`config.mk`:
```
export PLATFORM = ihp-sg13g2
export DESIGN_NAME = icache_miss_handler
export DESIGN_NICKNAME = d
export VERILOG_FILES = /design/src/rtl/icache_pkg.sv /design/src/rtl/icache_miss_handler_rr_arbiter.sv /design/src/rtl/icache_miss_handler.sv
export SDC_FILE = /design/constraint.sdc
export NUM_CORES = 1
export LEC_CHECK = 0
export ABC_AREA = 1
export BUFFER_PORTS_ARGS = -buffer_cell sg13g2_buf_2
export CAP_MARGIN = 40
export CORE_MARGIN = 25
export CORE_UTILIZATION = 35
export CTS_BUF_LIST = sg13g2_buf_4
export CTS_CLUSTER_DIAMETER = 100
export DETAILED_ROUTE_END_ITERATION = 10
export GPL_ROUTABILITY_DRIVEN = 0
export GPL_TIMING_DRIVEN = 0
export PLACE_DENSITY = 0.61
export SETUP_SLACK_MARGIN = 0.02
export SLEW_MARGIN = 20
export SYNTH_ARGS = -nofsm -noshare
export SYNTH_HDL_FRONTEND = slang
export SYNTH_SLANG_ARGS = --single-unit
```
`constraint.sdc`:
```
create_clock -name clock -period 1.5 [get_ports clock]
set_clock_uncertainty 0.2 [all_clocks]
set_input_delay 0.075 -clock clock [delete_from_list [all_inputs] [get_ports clock]]
set_output_delay 0.075 -clock clock [all_outputs]
set_load 0.02 [all_outputs]
```
`src/rtl/icache_pkg.sv`:
```
// Shared types and geometry for the instruction-cache miss path.
// Geometry comes from the core-wide defines, with standalone defaults.
`ifndef THR_PER_CORE
`define THR_PER_CORE 4
`endif
`ifndef ICACHE_NUM_SET
`define ICACHE_NUM_SET 16
`endif
`ifndef ICACHE_WAYS_PER_SET
`define ICACHE_WAYS_PER_SET 4
`endif
`ifndef ICACHE_TAG_WIDTH
`define ICACHE_TAG_WIDTH 16
`endif
`ifndef ICACHE_LINE_WIDTH
`define ICACHE_LINE_WIDTH 64
`endif

package icache_pkg;

    localparam int NUM_THREADS    = `THR_PER_CORE;
    localparam int NUM_SET        = `ICACHE_NUM_SET;
    localparam int WAYS_PER_SET   = `ICACHE_WAYS_PER_SET;
    localparam int TAG_W          = `ICACHE_TAG_WIDTH;
    localparam int LINE_W         = `ICACHE_LINE_WIDTH;
    localparam int NUM_SET_W      = $clog2(NUM_SET);
    localparam int WAYS_PER_SET_W = $clog2(WAYS_PER_SET);
    localparam int THR_W          = $clog2(NUM_THREADS);
    localparam int ADDR_W         = TAG_W + NUM_SET_W;

    typedef enum logic [1:0] {
        MISS_IDLE = 2'd0,
        MISS_REQ  = 2'd1,
        MISS_WAIT = 2'd2
    } miss_state_t;

    typedef struct packed {
        miss_state_t                state;
        logic [NUM_SET_W-1:0]       set;
        logic [TAG_W-1:0]           tag;
        logic [WAYS_PER_SET_W-1:0]  way;
    } miss_slot_t;

    function automatic logic [ADDR_W-1:0] line_addr(
        input logic [TAG_W-1:0]     tag,
        input logic [NUM_SET_W-1:0] set
    );
        return {tag, set};
    endfunction

endpackage

```
`src/rtl/icache_miss_handler_rr_arbiter.sv`:
```
// Round-robin arbiter with a grant lock for valid/ready consumers.
// The pointer moves past the winner only when adv signals acceptance.
module rr_arbiter #(
    parameter int  NUM_REQ = 4,
    localparam int IDX_W   = (NUM_REQ > 1) ? $clog2(NUM_REQ) : 1
) (
    input  logic               clock,
    input  logic               reset,
    input  logic [NUM_REQ-1:0] req,
    input  logic               adv,
    output logic [NUM_REQ-1:0] gnt,
    output logic [IDX_W-1:0]   gnt_idx
);

    logic [IDX_W-1:0] ptr_q;
    logic [IDX_W-1:0] lock_idx_q;
    logic             locked_q;
    logic [IDX_W-1:0] pick;
    logic             found;
    int unsigned      cand;

    always_comb begin
        pick  = '0;
        found = 1'b0;
        cand  = 0;
        for (int i = 0; i < NUM_REQ; i++) begin
            cand = (int'(ptr_q) + i) % NUM_REQ;
            if (!found && req[IDX_W'(cand)]) begin
                found = 1'b1;
                pick  = IDX_W'(cand);
            end
        end
    end

    // A stalled winner keeps the grant so the request stays stable.
    assign gnt_idx = (locked_q && req[lock_idx_q]) ? lock_idx_q : pick;
    assign gnt     = (|req) ? (NUM_REQ'(1) << gnt_idx) : '0;

    always_ff @(posedge clock) begin
        if (reset) begin
            ptr_q      <= '0;
            locked_q   <= 1'b0;
            lock_idx_q <= '0;
        end else if (adv) begin
            ptr_q    <= (gnt_idx == IDX_W'(NUM_REQ - 1)) ? '0 : gnt_idx + 1'b1;
            locked_q <= 1'b0;
        end else if (|req) begin
            locked_q   <= 1'b1;
            lock_idx_q <= gnt_idx;
        end
    end

endmodule

```
`src/rtl/icache_miss_handler.sv`:
```
// Per-thread I-cache miss slots, round-robin line requests and fills.
// ICACHE_MISS_HANDLER_STATS_EN adds per-thread miss/latency counters.
module icache_miss_handler
    import icache_pkg::*;
(
    input  logic                      clock,
    input  logic                      reset,
    input  logic                      miss_valid,
    output logic                      miss_ready,
    input  logic [THR_W-1:0]          miss_thread,
    input  logic [NUM_SET_W-1:0]      miss_set,
    input  logic [TAG_W-1:0]          miss_tag,
    output logic                      victim_req,
    output logic [NUM_SET_W-1:0]      victim_set,
    input  logic [WAYS_PER_SET_W-1:0] victim_way,
    output logic                      mem_req_valid,
    input  logic                      mem_req_ready,
    output logic [ADDR_W-1:0]         mem_req_addr,
    output logic [THR_W-1:0]          mem_req_thread,
    input  logic                      mem_rsp_valid,
    input  logic [THR_W-1:0]          mem_rsp_thread,
    input  logic [LINE_W-1:0]         mem_rsp_data,
    output logic                      fill_valid,
    output logic [NUM_SET_W-1:0]      fill_set,
    output logic [WAYS_PER_SET_W-1:0] fill_way,
    output logic [TAG_W-1:0]          fill_tag,
    output logic [LINE_W-1:0]         fill_data,
    output logic [THR_W-1:0]          fill_thread,
    output logic                      update_req_mt,
    output logic [NUM_SET_W-1:0]      update_set_mt,
    output logic [WAYS_PER_SET_W-1:0] update_way_mt,
    output logic [THR_W-1:0]          update_thread_mt,
    output logic [NUM_THREADS-1:0]    slot_busy
`ifdef ICACHE_MISS_HANDLER_STATS_EN
    ,
    output logic [31:0]               stat_miss_cnt [NUM_THREADS],
    output logic [31:0]               stat_lat_cnt  [NUM_THREADS]
`endif
);

    miss_slot_t             slot_q [NUM_THREADS];
    miss_slot_t             slot_d [NUM_THREADS];
    logic [NUM_THREADS-1:0] req_vec;
    logic [NUM_THREADS-1:0] gnt_oh;
    logic [THR_W-1:0]       gnt_idx;
    logic                   accept;
    logic                   handshake;
    logic                   rsp_hit;

    assign miss_ready = !reset && (slot_q[miss_thread].state == MISS_IDLE);
    assign accept     = miss_valid && miss_ready;
    assign victim_req = accept;
    assign victim_set = miss_set;

    always_comb begin
        req_vec   = '0;
        slot_busy = '0;
        for (int i = 0; i < NUM_THREADS; i++) begin
            req_vec[i]   = (slot_q[i].state == MISS_REQ);
            slot_busy[i] = (slot_q[i].state != MISS_IDLE);
        end
    end

    rr_arbiter #(
        .NUM_REQ (NUM_THREADS)
    ) u_arb (
        .clock   (clock),
        .reset   (reset),
        .req     (req_vec),
        .adv     (handshake),
        .gnt     (gnt_oh),
        .gnt_idx (gnt_idx)
    );

    assign mem_req_valid  = |req_vec;
    assign handshake      = mem_req_valid && mem_req_ready;
    assign mem_req_thread = mem_req_valid ? gnt_idx : '0;
    assign mem_req_addr   = mem_req_valid
                          ? line_addr(slot_q[gnt_idx].tag, slot_q[gnt_idx].set)
                          : '0;

    // Responses to a slot not waiting on memory are stale and dropped.
    assign rsp_hit = mem_rsp_valid && (slot_q[mem_rsp_thread].state == MISS_WAIT);

    always_comb begin
        for (int i = 0; i < NUM_THREADS; i++) begin
            slot_d[i] = slot_q[i];
            unique case (slot_q[i].state)
                MISS_IDLE: begin
                    if (accept && miss_thread == THR_W'(i)) begin
                        slot_d[i].state = MISS_REQ;
                        slot_d[i].set   = miss_set;
                        slot_d[i].tag   = miss_tag;
                        slot_d[i].way   = victim_way;
                    end
                end
                MISS_REQ: begin
                    if (handshake && gnt_oh[i]) slot_d[i].state = MISS_WAIT;
                end
                MISS_WAIT: begin
                    if (mem_rsp_valid && mem_rsp_thread == THR_W'(i))
                        slot_d[i].state = MISS_IDLE;
                end
                default: slot_d[i].state = MISS_IDLE;
            endcase
        end
    end

    always_ff @(posedge clock) begin
        for (int i = 0; i < NUM_THREADS; i++) begin
            if (reset) slot_q[i] <= '0;
            else       slot_q[i] <= slot_d[i];
        end
    end

    always_ff @(posedge clock) begin
        if (reset || !rsp_hit) begin
            fill_valid  <= 1'b0;
            fill_set    <= '0;
            fill_way    <= '0;
            fill_tag    <= '0;
            fill_data   <= '0;
            fill_thread <= '0;
        end else begin
            fill_valid  <= 1'b1;
            fill_set    <= slot_q[mem_rsp_thread].set;
            fill_way    <= slot_q[mem_rsp_thread].way;
            fill_tag    <= slot_q[mem_rsp_thread].tag;
            fill_data   <= mem_rsp_data;
            fill_thread <= mem_rsp_thread;
        end
    end

    assign update_req_mt    = fill_valid;
    assign update_set_mt    = fill_set;
    assign update_way_mt    = fill_way;
    assign update_thread_mt = fill_thread;

`ifdef ICACHE_MISS_HANDLER_STATS_EN
    always_ff @(posedge clock) begin
        for (int i = 0; i < NUM_THREADS; i++) begin
            if (reset) begin
                stat_miss_cnt[i] <= '0;
                stat_lat_cnt[i]  <= '0;
            end else begin
                if (accept && miss_thread == THR_W'(i) && stat_miss_cnt[i] != '1)
                    stat_miss_cnt[i] <= stat_miss_cnt[i] + 32'd1;
                if (slot_q[i].state != MISS_IDLE && stat_lat_cnt[i] != '1)
                    stat_lat_cnt[i] <= stat_lat_cnt[i] + 32'd1;
            end
        end
    end
`endif

endmodule

```
# ---- After elaboration in Yosys (flattened, before gate mapping)
# Memory sizes are Yosys's and may differ from the RTL's.
# Index checks and enable logic that the tools add are counted.
dict set report totals {
  out_inout_bits 131
  regBits 94
  ram_bits 96
  n_memories 1
  inputBits 95
}
# name depth word_bits rd rd_ports_with_merged_regs wr line
set memory_table {}
lappend memory_table {slot_q 4 24 7 0 4 icache_miss_handler.sv:41} ;# miss_slot_t slot_q [NUM_THREADS];
dict set report op_classes {
  n_shift 1
  n_eq_ne 16
  n_mux 50
  n_lt_le_gt_ge 5
  addsub 4
  n_reduce_logical 40
  bitwise_logic 5
}
# operator n
set op_table {}
lappend op_table {{24-bit 2-to-1 mux} 8}
lappend op_table {{22-bit 2-to-1 mux} 4}
lappend op_table {{2-bit 2-to-1 mux} 15}
lappend op_table {{2-bit one-hot mux with 3 select lines} 4}
lappend op_table {{2-bit == test, second input constant} 10}
lappend op_table {{1-bit logical AND} 20}
lappend op_table {{20-bit 2-to-1 mux} 1}
lappend op_table {{2-bit by 3-bit less-than comparator with 1-bit output, second input constant} 5}
lappend op_table {{2-bit zero test} 7}
lappend op_table {{2-bit by 1-bit == test with 1-bit output, second input constant} 6}
lappend op_table {{1-bit 2-to-1 mux} 12}
lappend op_table {{1-bit binary-select mux with 2-bit select} 5}
lappend op_table {{2-bit nonzero test} 4}
lappend op_table {{1-bit zero test} 5}
lappend op_table {{2-bit by 1-bit adder with 2-bit output, second input constant} 2}
lappend op_table {{2-bit adder, second input constant} 2}
lappend op_table {{4-bit 2-to-1 mux} 1}
lappend op_table {{1-bit bitwise OR} 4}
lappend op_table {{4-bit OR reduction} 1}
lappend op_table {{1-bit by 2-bit left shift with 4-bit output, first input constant} 1}
lappend op_table {{2-bit AND reduction} 1}
lappend op_table {{2-bit OR reduction} 1}
lappend op_table {{1-bit logical OR} 1}
lappend op_table {{1-bit NOT} 1}

# ---- Logic depth before layout (Yosys ltp)
# Gate-level depths: netlist of the first run.
dict set report logic_depth {
  word_depth 20
  ltp_mapped 18
  ltp_nobuf 16
}

# ---- Cells and area by module
# From an unflattened synthesis of the first run, not the netlist that was laid out.
dict set report hier_totals {
  hier_cells 1121
  area_unflattened_um2 17197.0
}
# module area_each_um2 seq_area_each_um2 instances cells_each
set modules_own_cells {}
lappend modules_own_cells {icache_miss_handler 16073.9 9062.9 1 1009}
lappend modules_own_cells {rr_arbiter 1123.1 244.9 1 112}

# ---- Worst setup path before layout of the first run
# OpenSTA, ideal clock, no wires.
dict set report synth_timing {
  path_type {register to register}
  startpoint {memory slot_q[0][22] (netlist name)}
  endpoint {memory slot_q[1][10] (netlist name)}
  arrival_time_ns 1.341
  stages_incl_launch_ff 12
  path_slack_ns -0.168
  setup_time_ns 0.126
  cell_sequence {dfrbpq_1 > inv_1 > nand2_1 > a221oi_1 > and2_1 > and2_1 > buf_2 > nand2_1 > buf_2 > buf_2 > o21ai_1 > a21oi_1}
}
# element line
set synth_rtl {}
lappend synth_rtl {{start, declared} icache_miss_handler.sv:41}

# ---- Worst setup path after layout of the first run
dict set report layout_timing {
  startpoint {register u_arb.ptr_q[0]}
  endpoint {output port mem_req_addr[3]}
}
dict set report layout_between {
  elab_chain_cells 15
  elab_cells_between_ends 27
  classes_between {3 x add/sub; 17 x mux; 6 x reduce/logical; 1 x memory}
}
# element line
set layout_lines {}
lappend layout_lines {{start, declared} icache_miss_handler_rr_arbiter.sv:15} ;# logic [IDX_W-1:0] ptr_q;
lappend layout_lines {{start signal, assigned} icache_miss_handler_rr_arbiter.sv:45} ;# ptr_q <= (gnt_idx == IDX_W'(NUM_REQ - 1)) ? '0 : gnt_idx + 1'b1;
lappend layout_lines {{branches (longest 11 deep; another with 2-bit by 1-bit adder with 2-bit output)} -}
lappend layout_lines {{2-bit 2-to-1 mux (*)} icache_miss_handler_rr_arbiter.sv:28} ;# if (!found && req[IDX_W'(cand)]) begin
lappend layout_lines {{2-bit 2-to-1 mux (*)} icache_miss_handler_rr_arbiter.sv:36} ;# assign gnt_idx = (locked_q && req[lock_idx_q]) ? lock_idx_q : pick;
lappend layout_lines {{memory 4 x 24 bit (*)} -}
lappend layout_lines {{20-bit 2-to-1 mux (*)} icache_miss_handler.sv:79} ;# ? line_addr(slot_q[gnt_idx].tag, slot_q[gnt_idx].set)
lappend layout_lines {{end, declared} icache_miss_handler.sv:18} ;# output logic [ADDR_W-1:0] mem_req_addr,
# Every way passes the cells marked *. The select of a mux whose other input is x is not followed.

==> results of run 1 <==
-- cells in the mapped netlist (20+ instances only) --
library cell	number	share of area, %
sg13g2_dfrbpq_1	190	57
sg13g2_a21oi_1	125	7.0
sg13g2_inv_1	105	3.5
sg13g2_o21ai_1	91	5.1
sg13g2_nand3_1	81	4.5
sg13g2_nand2_1	72	3.2
sg13g2_nor2b_1	66	3.7
sg13g2_buf_1	48	2.1
sg13g2_a22oi_1	45	3.0
sg13g2_nand2_2	44	2.9
sg13g2_buf_2	30	1.7
sg13g2_nor2_1	24	1.1
sg13g2_nor2_2	24	1.6
sg13g2_nor2b_2	20	1.6
-- logic make-up (layout without fill, tap and decap cells) --
| kind of cell | count (synthesis) | in the layout | share of synthesized area (%) |
|---|---|---|---|
| other | 1 | 190 | 0.04452 |
| and+or+nand+nor | 339 | 339 | 19.08 |
| AOI/OAI and AO/OA | 266 | 266 | 15.45 |
| xor gates and xnor gates | 1 | 1 | 0.08904 |
| buffers and inverters | 195 | 797 | 8.247 |
| DFF | 190 | 190 | 57.09 |
-- what timing repair did --
item,CTS,global route
pin swaps,91,60
resized for setup,338,141
setup buffers,108,37
hold buffers,145,10
endpoints found under the setup margin,196,214
hold endpoints to repair,174,10
-- power by group --
group | internal (mW) | switching (mW) | total, mW
logic | 1.15 | 0.892 | 2.05
clock network | 1.21 | 1.32 | 2.53
registers | 6.97 | 0.0573 | 7.02
total | 9.33 | 2.27 | 11.6
-- worst max-delay path, stage by stage (launching register included) --
cell	delay, ns
sg13g2_dfrbpq_2	0.20
sg13g2_buf_8	0.08
sg13g2_buf_16	0.07
sg13g2_xnor2_1	0.12
sg13g2_inv_2	0.06
sg13g2_buf_1	0.08
sg13g2_buf_1	0.07
sg13g2_buf_1	0.08
sg13g2_nor2_2	0.04
sg13g2_nor2_2	0.08
sg13g2_nand2_2	0.07
sg13g2_nand2b_2	0.04
sg13g2_buf_8	0.08
sg13g2_buf_2	0.09
sg13g2_buf_4	0.13
sg13g2_nand3_1	0.12
sg13g2_nand2_2	0.07
sg13g2_nor2_2	0.04
sg13g2_nor2b_2	0.08
sg13g2_buf_8	0.09
-- cell type report --
type	count	area share [%]
Inverter	113	2.247
Timing Repair Buffer	553	30.88
Buffer	79	5.516
Multi-Input combinational cell	606	21.60
Clock inverter	3	0.05680
Clock buffer	49	2.474
Tie cell	190	4.796
Sequential cell	190	32.42
-- placed cells by master, fill, tap and decap left out, types with 8 or more instances in the layout --
cell type / count
sg13g2_o21ai_1: 91
sg13g2_nor2_1: 16
sg13g2_buf_1: 95
sg13g2_dlygate4sd3_1: 155
sg13g2_nand3_1: 81
sg13g2_buf_16: 72
sg13g2_tiehi: 190
sg13g2_nand2_2: 63
sg13g2_buf_2: 224
sg13g2_nor2b_1: 38
sg13g2_buf_4: 58
sg13g2_nor2b_2: 48
sg13g2_inv_2: 8
sg13g2_a21oi_2: 65
sg13g2_dfrbpq_2: 8
sg13g2_a21oi_1: 61
sg13g2_nor2_2: 32
sg13g2_a22oi_1: 45
sg13g2_nand2_1: 53
sg13g2_buf_8: 77
sg13g2_dfrbpq_1: 182
sg13g2_inv_1: 105
-- metal layers --
| metal | vias to the layer above | share of wire [%] | wire, microns |
|---|---|---|---|
| Metal1 | 4820 | - | - |
| Metal4 | 2 | 5.5 | 3195 |
| Metal3 | 378 | 43 | 25150 |
| Metal2 | 4637 | 51 | 29920 |
| Metal5 | - | 0.0069 | 4 |
-- worst paths after layout --
| check | from | slack, ns | endpoint | cells after the start |
|---|---|---|---|---|
| max | u_arb.ptr_q[0]$_SDFFE_PP0P_ | -0.87 | mem_req_addr[3] | 19 |
| min | mem_rsp_data[60] | 0.05 | fill_data[60]$_SDFF_PP0_ | 3 |
| max reg2reg | slot_q[2][22]$_SDFFE_PP0P_ | -0.54 | slot_q[1][20]$_SDFFE_PP0P_ | 17 |
| min reg2reg | slot_q[3][1]$_SDFFE_PP0P_ | 0.10 | slot_q[3][1]$_SDFFE_PP0P_ | 2 |
-- sequential cells by signal (all words and copies together), names as in the netlist --
signal / flops
u_arb.locked_q: 1
u_arb.lock_idx_q: 2
u_arb.ptr_q: 2
fill_tag: 16
fill_set: 4
fill_data: 64
fill_valid: 1
fill_way: 2
slot_q: 96
fill_thread: 2
==> reports/summary.log, run 1 <==
qor: clock_network.cts_made_buffers 49
qor: route.wl_per_cell 32.68 microns
qor: global_routing.gr-usage-all-layers 10.13%
qor: sta.max_slew_margin 85.39%
qor: setup_path.worst_ep_required_time 1.22 ns
qor: finish.seqCellArea 9322 sq um
qor: yosys.ys_dominant_reg_cell sg13g2_dfrbpq_1
qor: clock_network.cts-root-to-sink-buffers 3
qor: route.viasPerCell 5.517
qor: route.vias 9837
qor: finish.multi_input_area 6211 sq um
qor: sta.setup_tns -71.91 ns
qor: pwr.power.total 11.60 mW
qor: placed_design.place_area 20730 sq um
qor: clock_network.worst_setup_hold_path_clk_slew 0.04 ns
qor: floorplan.core 45520 sq um
qor: yosys.synth.lib_cells_used.distinct 28
qor: sta.fin_worst_hold_slack 0.05149 ns
qor: sta.finalCriticalPeriod 2.367 ns
qor: yosys.ys_warnings 1
qor: outcome.status finished, violations left
qor: floorplan.placementRows 56
qor: finish.stdcell_count 1783
qor: setup_path.critPathArrivalTime 2.09 ns
qor: global_routing.grt.metal3_usage 15.79%
qor: floorplan.floorplan.io_pins 226
qor: route.length_of_the_first_detailed_routing_pass_in_iterations 5
qor: finish.layout.nets 1877
qor: sta.slew_violations 0
qor: global_routing.grtUsagemetal2 25.28%
qor: route.initialDrtViolationCount 614
qor: yosys.netlist_area 16300 sq um
qor: route.routed_wirelength 58260 microns
qor: floorplan.start_util 35.82%
qor: global_routing.grt_pass1_vias 9796
qor: global_routing.overflow_left_after_global_routing 0
qor: floorplan.die_width 265.8 microns
qor: setup_path.worst-path-max-fanout 8
qor: sta.fanout_violations 1
qor: outcome.failing_checks fanout limit, setup timing
qor: finish.final_area 28750 sq um
qor: hold_path.holdCritPathClass in2reg
qor: sta.setup_viol_count_final 211
qor: sta.final_min_period_over_clock_period 157.8%
qor: setup_path.setup.worst_path.start_class flip-flop
qor: job.cap_viol_max_count 0
qor: placed_design.placedCellCount 1471
qor: finish.syn_to_final_growth 76.34%
qor: placed_design.dp_slack -0.8804 ns
qor: global_routing.grt_busiest_layer Metal2
qor: sta.unrepaired_setup_endpoints_after_global_routing yes
qor: finish.final_util 63.16%
qor: pwr.power.static_leakage 1354 nW
qor: yosys.avgSynthCellArea 16.44 sq um
qor: yosys.netlist_instances 992
qor: clock_network.cts_root_buf sg13g2_buf_4
qor: floorplan.die_y 265.8 microns
qor: clock_network.clock-sinks 190
qor: global_routing.antenna_found_initial 0
qor: floorplan.n_tap_cell 0
qor: finish.antennaDiodeCount 0
qor: placed_design.hpwlAfterDp 38830 microns
qor: yosys.synth_seq_cells 190
qor: finish.n_fill_cell 2160
qor: setup_path.worst_setup_path_end_kind output port
qor: global_routing.grt_use_metal4 0.4620%
qor: yosys.proportion_of_synthesized_chip_area_in_sequential_cells 57.09%
qor: route.post-route-drc-count 0
qor: clock_network.worst_skew_pair.late_latency 0.40 ns
qor: sta.worstMarginPinSlew 0.3664 ns
qor: global_routing.first_pass_grt_wire_length 79040 microns
qor: placed_design.buffer_ports.inserted 225
qor: clock_network.cts_htree_levels 5
qor: pwr.power.density 403.4 nW/um^2
qor: route.number_of_nets_still_failing_antenna_checks_after_routing 0
qor: floorplan.floorplan.die_area 70670 sq um
qor: finish.post_route_cells_drive_above_1_share 37.13%
qor: pwr.ir_drop 12.05 mV
qor: sta.final-hold-violation-count 0
qor: clock_network.tritoncts done
qor: sta.finalWorstSetupSlack -0.8666 ns
qor: setup_path.worstSetupPathType reg2out
qor: global_routing.grt_start_max_net_pins 17
qor: sta.fmax 422.5 MHz
Note: power is estimated with default switching activity, not from simulation.
==> inputs of run 2 (changes only) <==
- PLACE_DENSITY: 0.61 -> 0.57
==> reports/summary.log, run 2 (synthesis results as in run 1) <==
qor: pwr.pwr-share-comb 17.3%
qor: global_routing.gr-usage-all-layers 9.853%
qor: setup_path.minimum_setup_slack_among_reg_to_reg_paths -0.37 ns
qor: clock_network.cts_made_buffers 49
qor: setup_path.crit_path_cell_trace buf_8 > buf_16 > buf_1 > nand2_1 > nand2_1 > nand2_1 > nor2_1 > nand2_2 > nor2_2 > nor2_2 > nand2_1 > nand2b_2 > buf_8 > nor2_2 > buf_8 > buf_16 > nand2_2 > nand2_2 > nor2_2 > nor2b_2 > buf_8
qor: global_routing.overflow_left_after_global_routing 0
qor: sta.worstMarginPinSlew 0.3156 ns
qor: pwr.sw_frac_of_total 19.14%
qor: finish.final_util 61.81%
qor: finish.post_route_cells_drive_above_1_share 35.45%
qor: sta.final_min_period_over_clock_period 156.7%
qor: route.wl_per_cell 31.24 microns
qor: finish.regMostFlops slot_q
qor: floorplan.floorplan.die_area 70670 sq um
qor: route.vias 9555
qor: floorplan.die_y 265.8 microns
qor: sta.fmax 425.5 MHz
qor: clock_network.worst_skew_pair.late_latency 0.40 ns
qor: route.metal3RoutedLength 24430 microns
qor: floorplan.n_tap_cell 0
qor: setup_path.worst-path-max-fanout 8
qor: sta.finalWorstSetupSlack -0.8501 ns
qor: finish.layout.nets 1861
qor: floorplan.placementRows 56
qor: clock_network.cts_root_buf sg13g2_buf_4
qor: sta.setup_viol_count_final 194
qor: setup_path.worst_setup_path_end_kind output port
qor: pwr.p_int 9.299 mW
qor: placed_design.hpwlAfterDp 38660 microns
qor: pwr.seqPwrFrac 61.1%
qor: sta.final-hold-violation-count 0
qor: setup_path.setup.worst_path.start_class flip-flop
qor: floorplan.core 45520 sq um
qor: floorplan.start_util 35.82%
qor: clock_network.cts-root-to-sink-buffers 3
qor: finish.layout_common_cells 229 x sg13g2_buf_2, 190 x sg13g2_tiehi, 184 x sg13g2_dfrbpq_1
qor: hold_path.holdCritPathClass in2reg
qor: pwr.switchingPower 2.201 mW
qor: sta.fanout_violations 1
qor: setup_path.crit_slowest_cell sg13g2_dfrbpq_2
qor: hold_path.holdPathStages 3
qor: placed_design.buffer_ports.inserted 225
qor: sta.finalCriticalPeriod 2.350 ns
qor: global_routing.grt_pass1_vias 9625
qor: global_routing.antenna_found_initial 0
qor: pwr.power.density 408.8 nW/um^2
qor: route.routed_wirelength 55180 microns
qor: sta.unrepaired_setup_endpoints_after_global_routing yes
qor: setup_path.worst_ep_required_time 1.22 ns
qor: pwr.ir_drop 6.926 mV
qor: clock_network.cts_htree_levels 5
qor: setup_path.worstSetupPathType reg2out
qor: clock_network.clock-sinks 190
qor: route.route.layer.metal2.wl 28200 microns
qor: finish.largestRegisters slot_q: 96 flops, fill_data: 64 flops, fill_tag: 16 flops
qor: route.length_of_the_first_detailed_routing_pass_in_iterations 4
qor: route.route.metal4.wl 2458 microns
qor: finish.mostFrequentLayoutCell sg13g2_buf_2
qor: route.viasPerCell 5.411
qor: floorplan.floorplan.io_pins 226
qor: setup_path.timing.rr.start slot_q[2][22]$_SDFFE_PP0P_
qor: global_routing.grt_start_max_net_pins 17
qor: route.post-route-drc-count 0
qor: outcome.status finished, violations left
qor: finish.largest_reg_flops 96
qor: route.number_of_nets_still_failing_antenna_checks_after_routing 0
qor: route.initialDrtViolationCount 527
qor: finish.syn_to_final_growth 72.57%
qor: clock_network.tritoncts done
qor: sta.slew_violations 0
qor: job.cap_viol_max_count 0
qor: finish.final_area 28140 sq um
qor: placed_design.dp_slack -0.8487 ns
qor: sta.max_slew_margin 87.41%
qor: hold_path.end_point_of_the_worst_hold_path fill_data[63]$_SDFF_PP0_
qor: floorplan.die_width 265.8 microns
qor: setup_path.critical-path-max-stage-delay 0.20 ns
qor: pwr.power.static_leakage 1364 nW
qor: finish.n_fill_cell 2268
qor: pwr.clockPowerShare 21.7%
qor: placed_design.place_area 20730 sq um
qor: setup_path.r2r_end slot_q[1][7]$_SDFFE_PP0P_
qor: setup_path.critPathArrivalTime 2.08 ns
qor: hold_path.min_from mem_rsp_data[63]
qor: clock_network.worst_setup_hold_path_clk_slew 0.05 ns
qor: outcome.failing_checks fanout limit, setup timing
qor: finish.antennaDiodeCount 0
qor: global_routing.first_pass_grt_wire_length 76740 microns
qor: setup_path.r2r.worst_path.cells 15
run 2: cell types whose count changed in the layout (fill, tap and decap cells not counted), sizes merged:
| cell | change |
|---|---|
| inv | -1 |
| dlygate4sd3 | +3 |
| buf | -19 |
run 2: worst max-delay path by stage:
stage                                      from                      to  slack, ns  cells after the start
finish              u_arb.ptr_q[0]$_SDFFE_PP0P_         mem_req_addr[9]      -0.85                     21
global route        u_arb.ptr_q[0]$_SDFFE_PP0P_        mem_req_addr[15]      -1.04                     20
CTS                 u_arb.ptr_q[0]$_SDFFE_PP0P_         mem_req_addr[9]      -0.86                     20
detailed placement  u_arb.ptr_q[0]$_SDFFE_PP0P_         mem_req_addr[9]      -0.85                     17
global placement              mem_rsp_thread[1]  fill_set[3]$_SDFF_PP0_      -0.59                      8
floorplan           u_arb.ptr_q[0]$_SDFFE_PP0P_        mem_req_addr[10]       -0.1                     15
run 2: layout make-up:
cell class / instances / area [sq um] / area share, %
multi-input cells: 606 / 6066 / 21.56
clock inverters: 2 / 10.89 / 0.03869
flip-flops and latches: 190 / 9319 / 33.12
plain buffers: 78 / 1484 / 5.275
repair buffers: 538 / 8528 / 30.31
inverters: 113 / 638.7 / 2.270
clock buffers: 49 / 711.2 / 2.528
tie cells: 190 / 1379 / 4.901
run 2: power groups by stage:
stage / Clock [mW] / Combinational [mW] / Sequential [mW]
floorplan: 0 / 0.662 / 7.11
global placement: 0 / 1.05 / 7.11
detailed placement: 0 / 1.12 / 7.12
CTS: 2.53 / 1.82 / 7.02
global route: 2.76 / 2.11 / 7.02
finish: 2.49 / 1.99 / 7.02
run 2: per-layer routing:
metal / vias up / GRT usage, % / share of wire [%]
Metal1: 4779 / - / -
Metal2: 4462 / 23.86 / 51
Metal5: - / 0 / 0.15
Metal3: 305 / 15.91 / 44
Metal4: 9 / 0.4928 / 4.5
run 2: per-stage QoR:
stage	power [mW]	hold WS, ns	setup TNS (ns)	std cells
floorplan	7.767	-0.03487	-4.158	1181
global placement	8.167	0.02798	-46.07	1406
detailed placement	8.233	0.02940	-107.04	1471
CTS	11.38	0.0006032	-61.39	1738
global route	11.89	0.01263	-83.61	1766
finish	11.50	0.05502	-57.07	1766
run 2: repair_timing:
| action | 4_1_cts | 5_1_grt |
|---|---|---|
| gates cloned | 0 | 0 |
| endpoints found under the hold margin | 174 | 11 |
| hold buffers | 147 | 11 |
| endpoints found under the setup margin | 184 | 213 |
| pin swaps | 47 | 27 |
| setup buffers | 71 | 33 |
| resized for setup | 290 | 106 |
run 2: critical path, delay by kind of cell (launching register included):
kind                   cells  cell delay (ns)
buffers and inverters      7             0.61
DFF                        1             0.20
and+or+nand+nor           14             0.86
==> inputs of run 3 (changes only) <==
- PLACE_DENSITY: 0.57 -> 0.56
- SYNTH_HIERARCHICAL: not set -> 1
==> reports/summary.log, run 3 <==
qor: outcome.status finished, violations left
qor: outcome.failing_checks fanout limit, setup timing
qor: global_routing.antenna_found_initial 0
qor: setup_path.timing.rr.start slot_q[0][22]$_SDFFE_PP0P_
qor: setup_path.critical-path-max-stage-delay 0.20 ns
qor: setup_path.r2r_end slot_q[0][23]$_SDFFE_PP0P_
qor: floorplan.die_width 271.7 microns
qor: sta.unrepaired_setup_endpoints_after_global_routing yes
qor: sta.fin_worst_hold_slack 0.02107 ns
qor: clock_network.worst_setup_hold_path_clk_slew 0.05 ns
qor: placed_design.placedCellCount 1603
qor: pwr.ir_drop 11.23 mV
qor: sta.fmax 420.8 MHz
qor: pwr.clockPowerShare 20.7%
qor: hold_path.holdPathStages 7
qor: finish.layout_common_cells 223 x sg13g2_buf_2, 190 x sg13g2_tiehi, 183 x sg13g2_dfrbpq_1
qor: hold_path.min_from mem_rsp_thread[1]
qor: finish.largestRegisters slot_q: 96 flops, fill_data: 64 flops, fill_tag: 16 flops
qor: sta.worstMarginPinSlew 0.3450 ns
qor: finish.regMostFlops slot_q
qor: yosys.post-synth-top-count-cell sg13g2_dfrbpq_1
qor: setup_path.worst-path-buf-inv 10
qor: global_routing.gr-usage-all-layers 10.56%
qor: global_routing.grt_pass1_vias 10618
qor: route.length_of_the_first_detailed_routing_pass_in_iterations 5
qor: finish.seqCellArea 9321 sq um
qor: yosys.synth.lib_cells_used.distinct 31
qor: setup_path.minimum_setup_slack_among_reg_to_reg_paths -0.39 ns
qor: yosys.netlist_instances 1121
qor: setup_path.setup.worst_path.start_class flip-flop
qor: setup_path.worst-path-max-fanout 8
qor: floorplan.n_tap_cell 0
qor: clock_network.cts-root-to-sink-buffers 3
qor: floorplan.start_util 35.53%
qor: setup_path.worst_setup_path_end_kind output port
qor: pwr.switchingPower 2.613 mW
qor: pwr.seqPwrFrac 57.5%
qor: floorplan.die_y 271.7 microns
qor: sta.fanout_violations 1
qor: sta.setup_tns -85.86 ns
qor: job.cap_viol_max_count 0
qor: pwr.power.total 12.22 mW
qor: route.wl_per_cell 32.12 microns
qor: placed_design.hpwlAfterDp 41560 microns
qor: finish.antennaDiodeCount 0
qor: setup_path.worstSetupPathType reg2out
qor: finish.syn_to_final_growth 66.31%
qor: yosys.netlist_area 17200 sq um
qor: setup_path.critical-path-top-cell-by-count sg13g2_nand2_2
qor: clock_network.worst_skew_pair.late_latency 0.41 ns
qor: pwr.power.static_leakage 1503 nW
qor: pwr.pwr-share-comb 21.8%
qor: route.routed_wirelength 61290 microns
qor: sta.finalCriticalPeriod 2.377 ns
qor: yosys.ys_dominant_reg_cell sg13g2_dfrbpq_1
qor: clock_network.clock-sinks 190
qor: setup_path.worst_ep_required_time 1.22 ns
qor: yosys.netlist_top_cells_count 190 x sg13g2_dfrbpq_1, 176 x sg13g2_nand2_1, 154 x sg13g2_nor2b_1, 103 x sg13g2_inv_1, 100 x sg13g2_a21oi_1
qor: route.route.layer.metal2.wl 30450 microns
qor: setup_path.crit_path_cell_trace buf_8 > buf_1 > nor2_2 > buf_1 > inv_2 > nand2_2 > nand2_2 > nor2_2 > nand2_2 > nand3_1 > buf_1 > nand2_2 > nand2_2 > buf_8 > inv_16 > buf_16 > buf_16 > a21oi_2 > o21ai_1 > a21oi_2 > buf_8
qor: sta.setup_viol_count_final 214
qor: hold_path.end_point_of_the_worst_hold_path slot_q[1][23]$_SDFFE_PP0P_
qor: finish.n_fill_cell 2520
qor: pwr.power.density 427.4 nW/um^2
qor: route.metal3RoutedLength 27040 microns
qor: clock_network.cts_root_buf sg13g2_buf_4
qor: route.route.metal4.wl 3733 microns
qor: placed_design.buffer_ports.inserted 225
qor: sta.max_slew_margin 86.24%
qor: yosys.netlist_top_cells_area sg13g2_dfrbpq_1 54%, sg13g2_nor2b_1 8.1%, sg13g2_nand2_1 7.4%, sg13g2_a21oi_1 5.3%, sg13g2_nand3_1 5.0%
qor: finish.stdcell_count 1908
qor: yosys.proportion_of_synthesized_chip_area_in_sequential_cells 54.12%
qor: setup_path.critPathArrivalTime 2.10 ns
qor: hold_path.holdCritPathClass in2reg
qor: finish.mostFrequentLayoutCell sg13g2_buf_2
qor: pwr.p_int 9.611 mW
qor: clock_network.cts_htree_levels 5
qor: setup_path.critical_path.top_delay_family buffers and inverters
qor: placed_design.place_area 21380 sq um
qor: finish.largest_reg_flops 96
qor: sta.final_min_period_over_clock_period 158.4%
qor: route.number_of_nets_still_failing_antenna_checks_after_routing 0
qor: global_routing.first_pass_grt_wire_length 85660 microns
qor: floorplan.floorplan.io_pins 226
qor: route.post-route-drc-count 0
qor: route.initialDrtViolationCount 832
qor: yosys.avgSynthCellArea 15.34 sq um
qor: setup_path.crit_slowest_cell sg13g2_dfrbpq_2
qor: finish.multi_input_area 7207 sq um
qor: route.viasPerCell 5.540
qor: floorplan.floorplan.die_area 73810 sq um
qor: floorplan.core 48410 sq um
qor: setup_path.r2r.worst_path.cells 15
qor: clock_network.tritoncts done
qor: yosys.synth_top_cell_area_share 54.12%
qor: placed_design.dp_slack -0.8551 ns
qor: yosys.ys_warnings 4
qor: global_routing.grt_start_max_net_pins 17
qor: pwr.sw_frac_of_total 21.37%
qor: sta.final-hold-violation-count 0
qor: finish.final_util 59.09%
qor: sta.slew_violations 0
qor: finish.final_area 28600 sq um
qor: clock_network.cts_made_buffers 49
qor: finish.layout.nets 2002
qor: floorplan.placementRows 58
qor: finish.post_route_cells_drive_above_1_share 31.87%
qor: sta.finalWorstSetupSlack -0.8767 ns
qor: yosys.synth_seq_cells 190
qor: yosys.synth_area_leader_cell sg13g2_dfrbpq_1
qor: route.vias 10571
qor: global_routing.overflow_left_after_global_routing 0
## run 3: worst max-delay path by stage
stage	from	endpoint	slack, ns	depth (start not counted)
CTS	u_arb/ptr_q[0]$_SDFFE_PP0P_	mem_req_addr[14]	-0.82	15
global placement	slot_q[1][23]$_SDFFE_PP0P_	mem_req_addr[3]	-0.58	16
global route	slot_q[0][22]$_SDFFE_PP0P_	mem_req_addr[12]	-1.05	20
finish	u_arb/ptr_q[0]$_SDFFE_PP0P_	mem_req_addr[2]	-0.88	21
floorplan	slot_q[0][22]$_SDFFE_PP0P_	mem_req_addr[14]	-0.06	16
detailed placement	reset	slot_q[1][0]$_SDFFE_PP0P_	-0.86	15
## run 3: timing repair
| item | 4_1_cts | 5_1_grt |
|---|---|---|
| setup buffers | 73 | 48 |
| pin swaps | 46 | 57 |
| gates resized for setup | 305 | 129 |
| hold buffers | 157 | 17 |
| gates cloned | 0 | 0 |
| setup endpoints to repair | 148 | 215 |
| hold endpoints to repair | 174 | 30 |
## run 3: kinds of logic after synthesis
| family | after synthesis | share of synthesized area, % |
|---|---|---|
| flops | 190 | 54.12 |
| buf+inv | 191 | 7.786 |
| xor+xnor | 2 | 0.1688 |
| compound gates | 199 | 11.05 |
| other cells | 2 | 0.08441 |
| simple gates | 537 | 26.79 |
## run 3: worst reg2reg max path, stage by stage (launching register included)
cell and delay, ns:
sg13g2_dfrbpq_2 0.21, sg13g2_inv_4 0.04, sg13g2_nor2_2 0.12, sg13g2_nor2_2 0.08, sg13g2_nor2_2 0.10, sg13g2_nand2_2 0.07
sg13g2_a21oi_1 0.09, sg13g2_nand2_1 0.07, sg13g2_nor2_1 0.09, sg13g2_a21oi_2 0.08, sg13g2_buf_8 0.10, sg13g2_buf_2 0.09
sg13g2_nor3_1 0.08, sg13g2_inv_1 0.05, sg13g2_o21ai_1 0.14, sg13g2_nor2b_1 0.13
## run 3: layout make-up
type / count / share of cell area (%)
Clock inverter: 3 / 0.05709
Buffer: 78 / 4.491
Timing Repair Buffer: 552 / 27.97
Clock buffer: 49 / 2.487
Multi-Input combinational cell: 738 / 25.20
Inverter: 108 / 2.398
Tie cell: 190 / 4.821
Sequential cell: 190 / 32.58
## run 3: per-layer routing
layer | vias to the layer above | track usage, % | share of wire, %
Metal1 | 5122 | - | -
Metal4 | 8 | 0.8400 | 6.1
Metal5 | - | 0 | 0.11
Metal2 | 4974 | 25.57 | 50
Metal3 | 467 | 16.81 | 44
## run 3: power by group through the flow
stage,registers [mW],logic (mW),clock network (mW)
global route,7.03,2.82,2.80
CTS,7.02,2.35,2.57
detailed placement,7.12,1.47,0
floorplan,7.12,0.884,0
global placement,7.12,1.36,0
finish,7.03,2.66,2.53
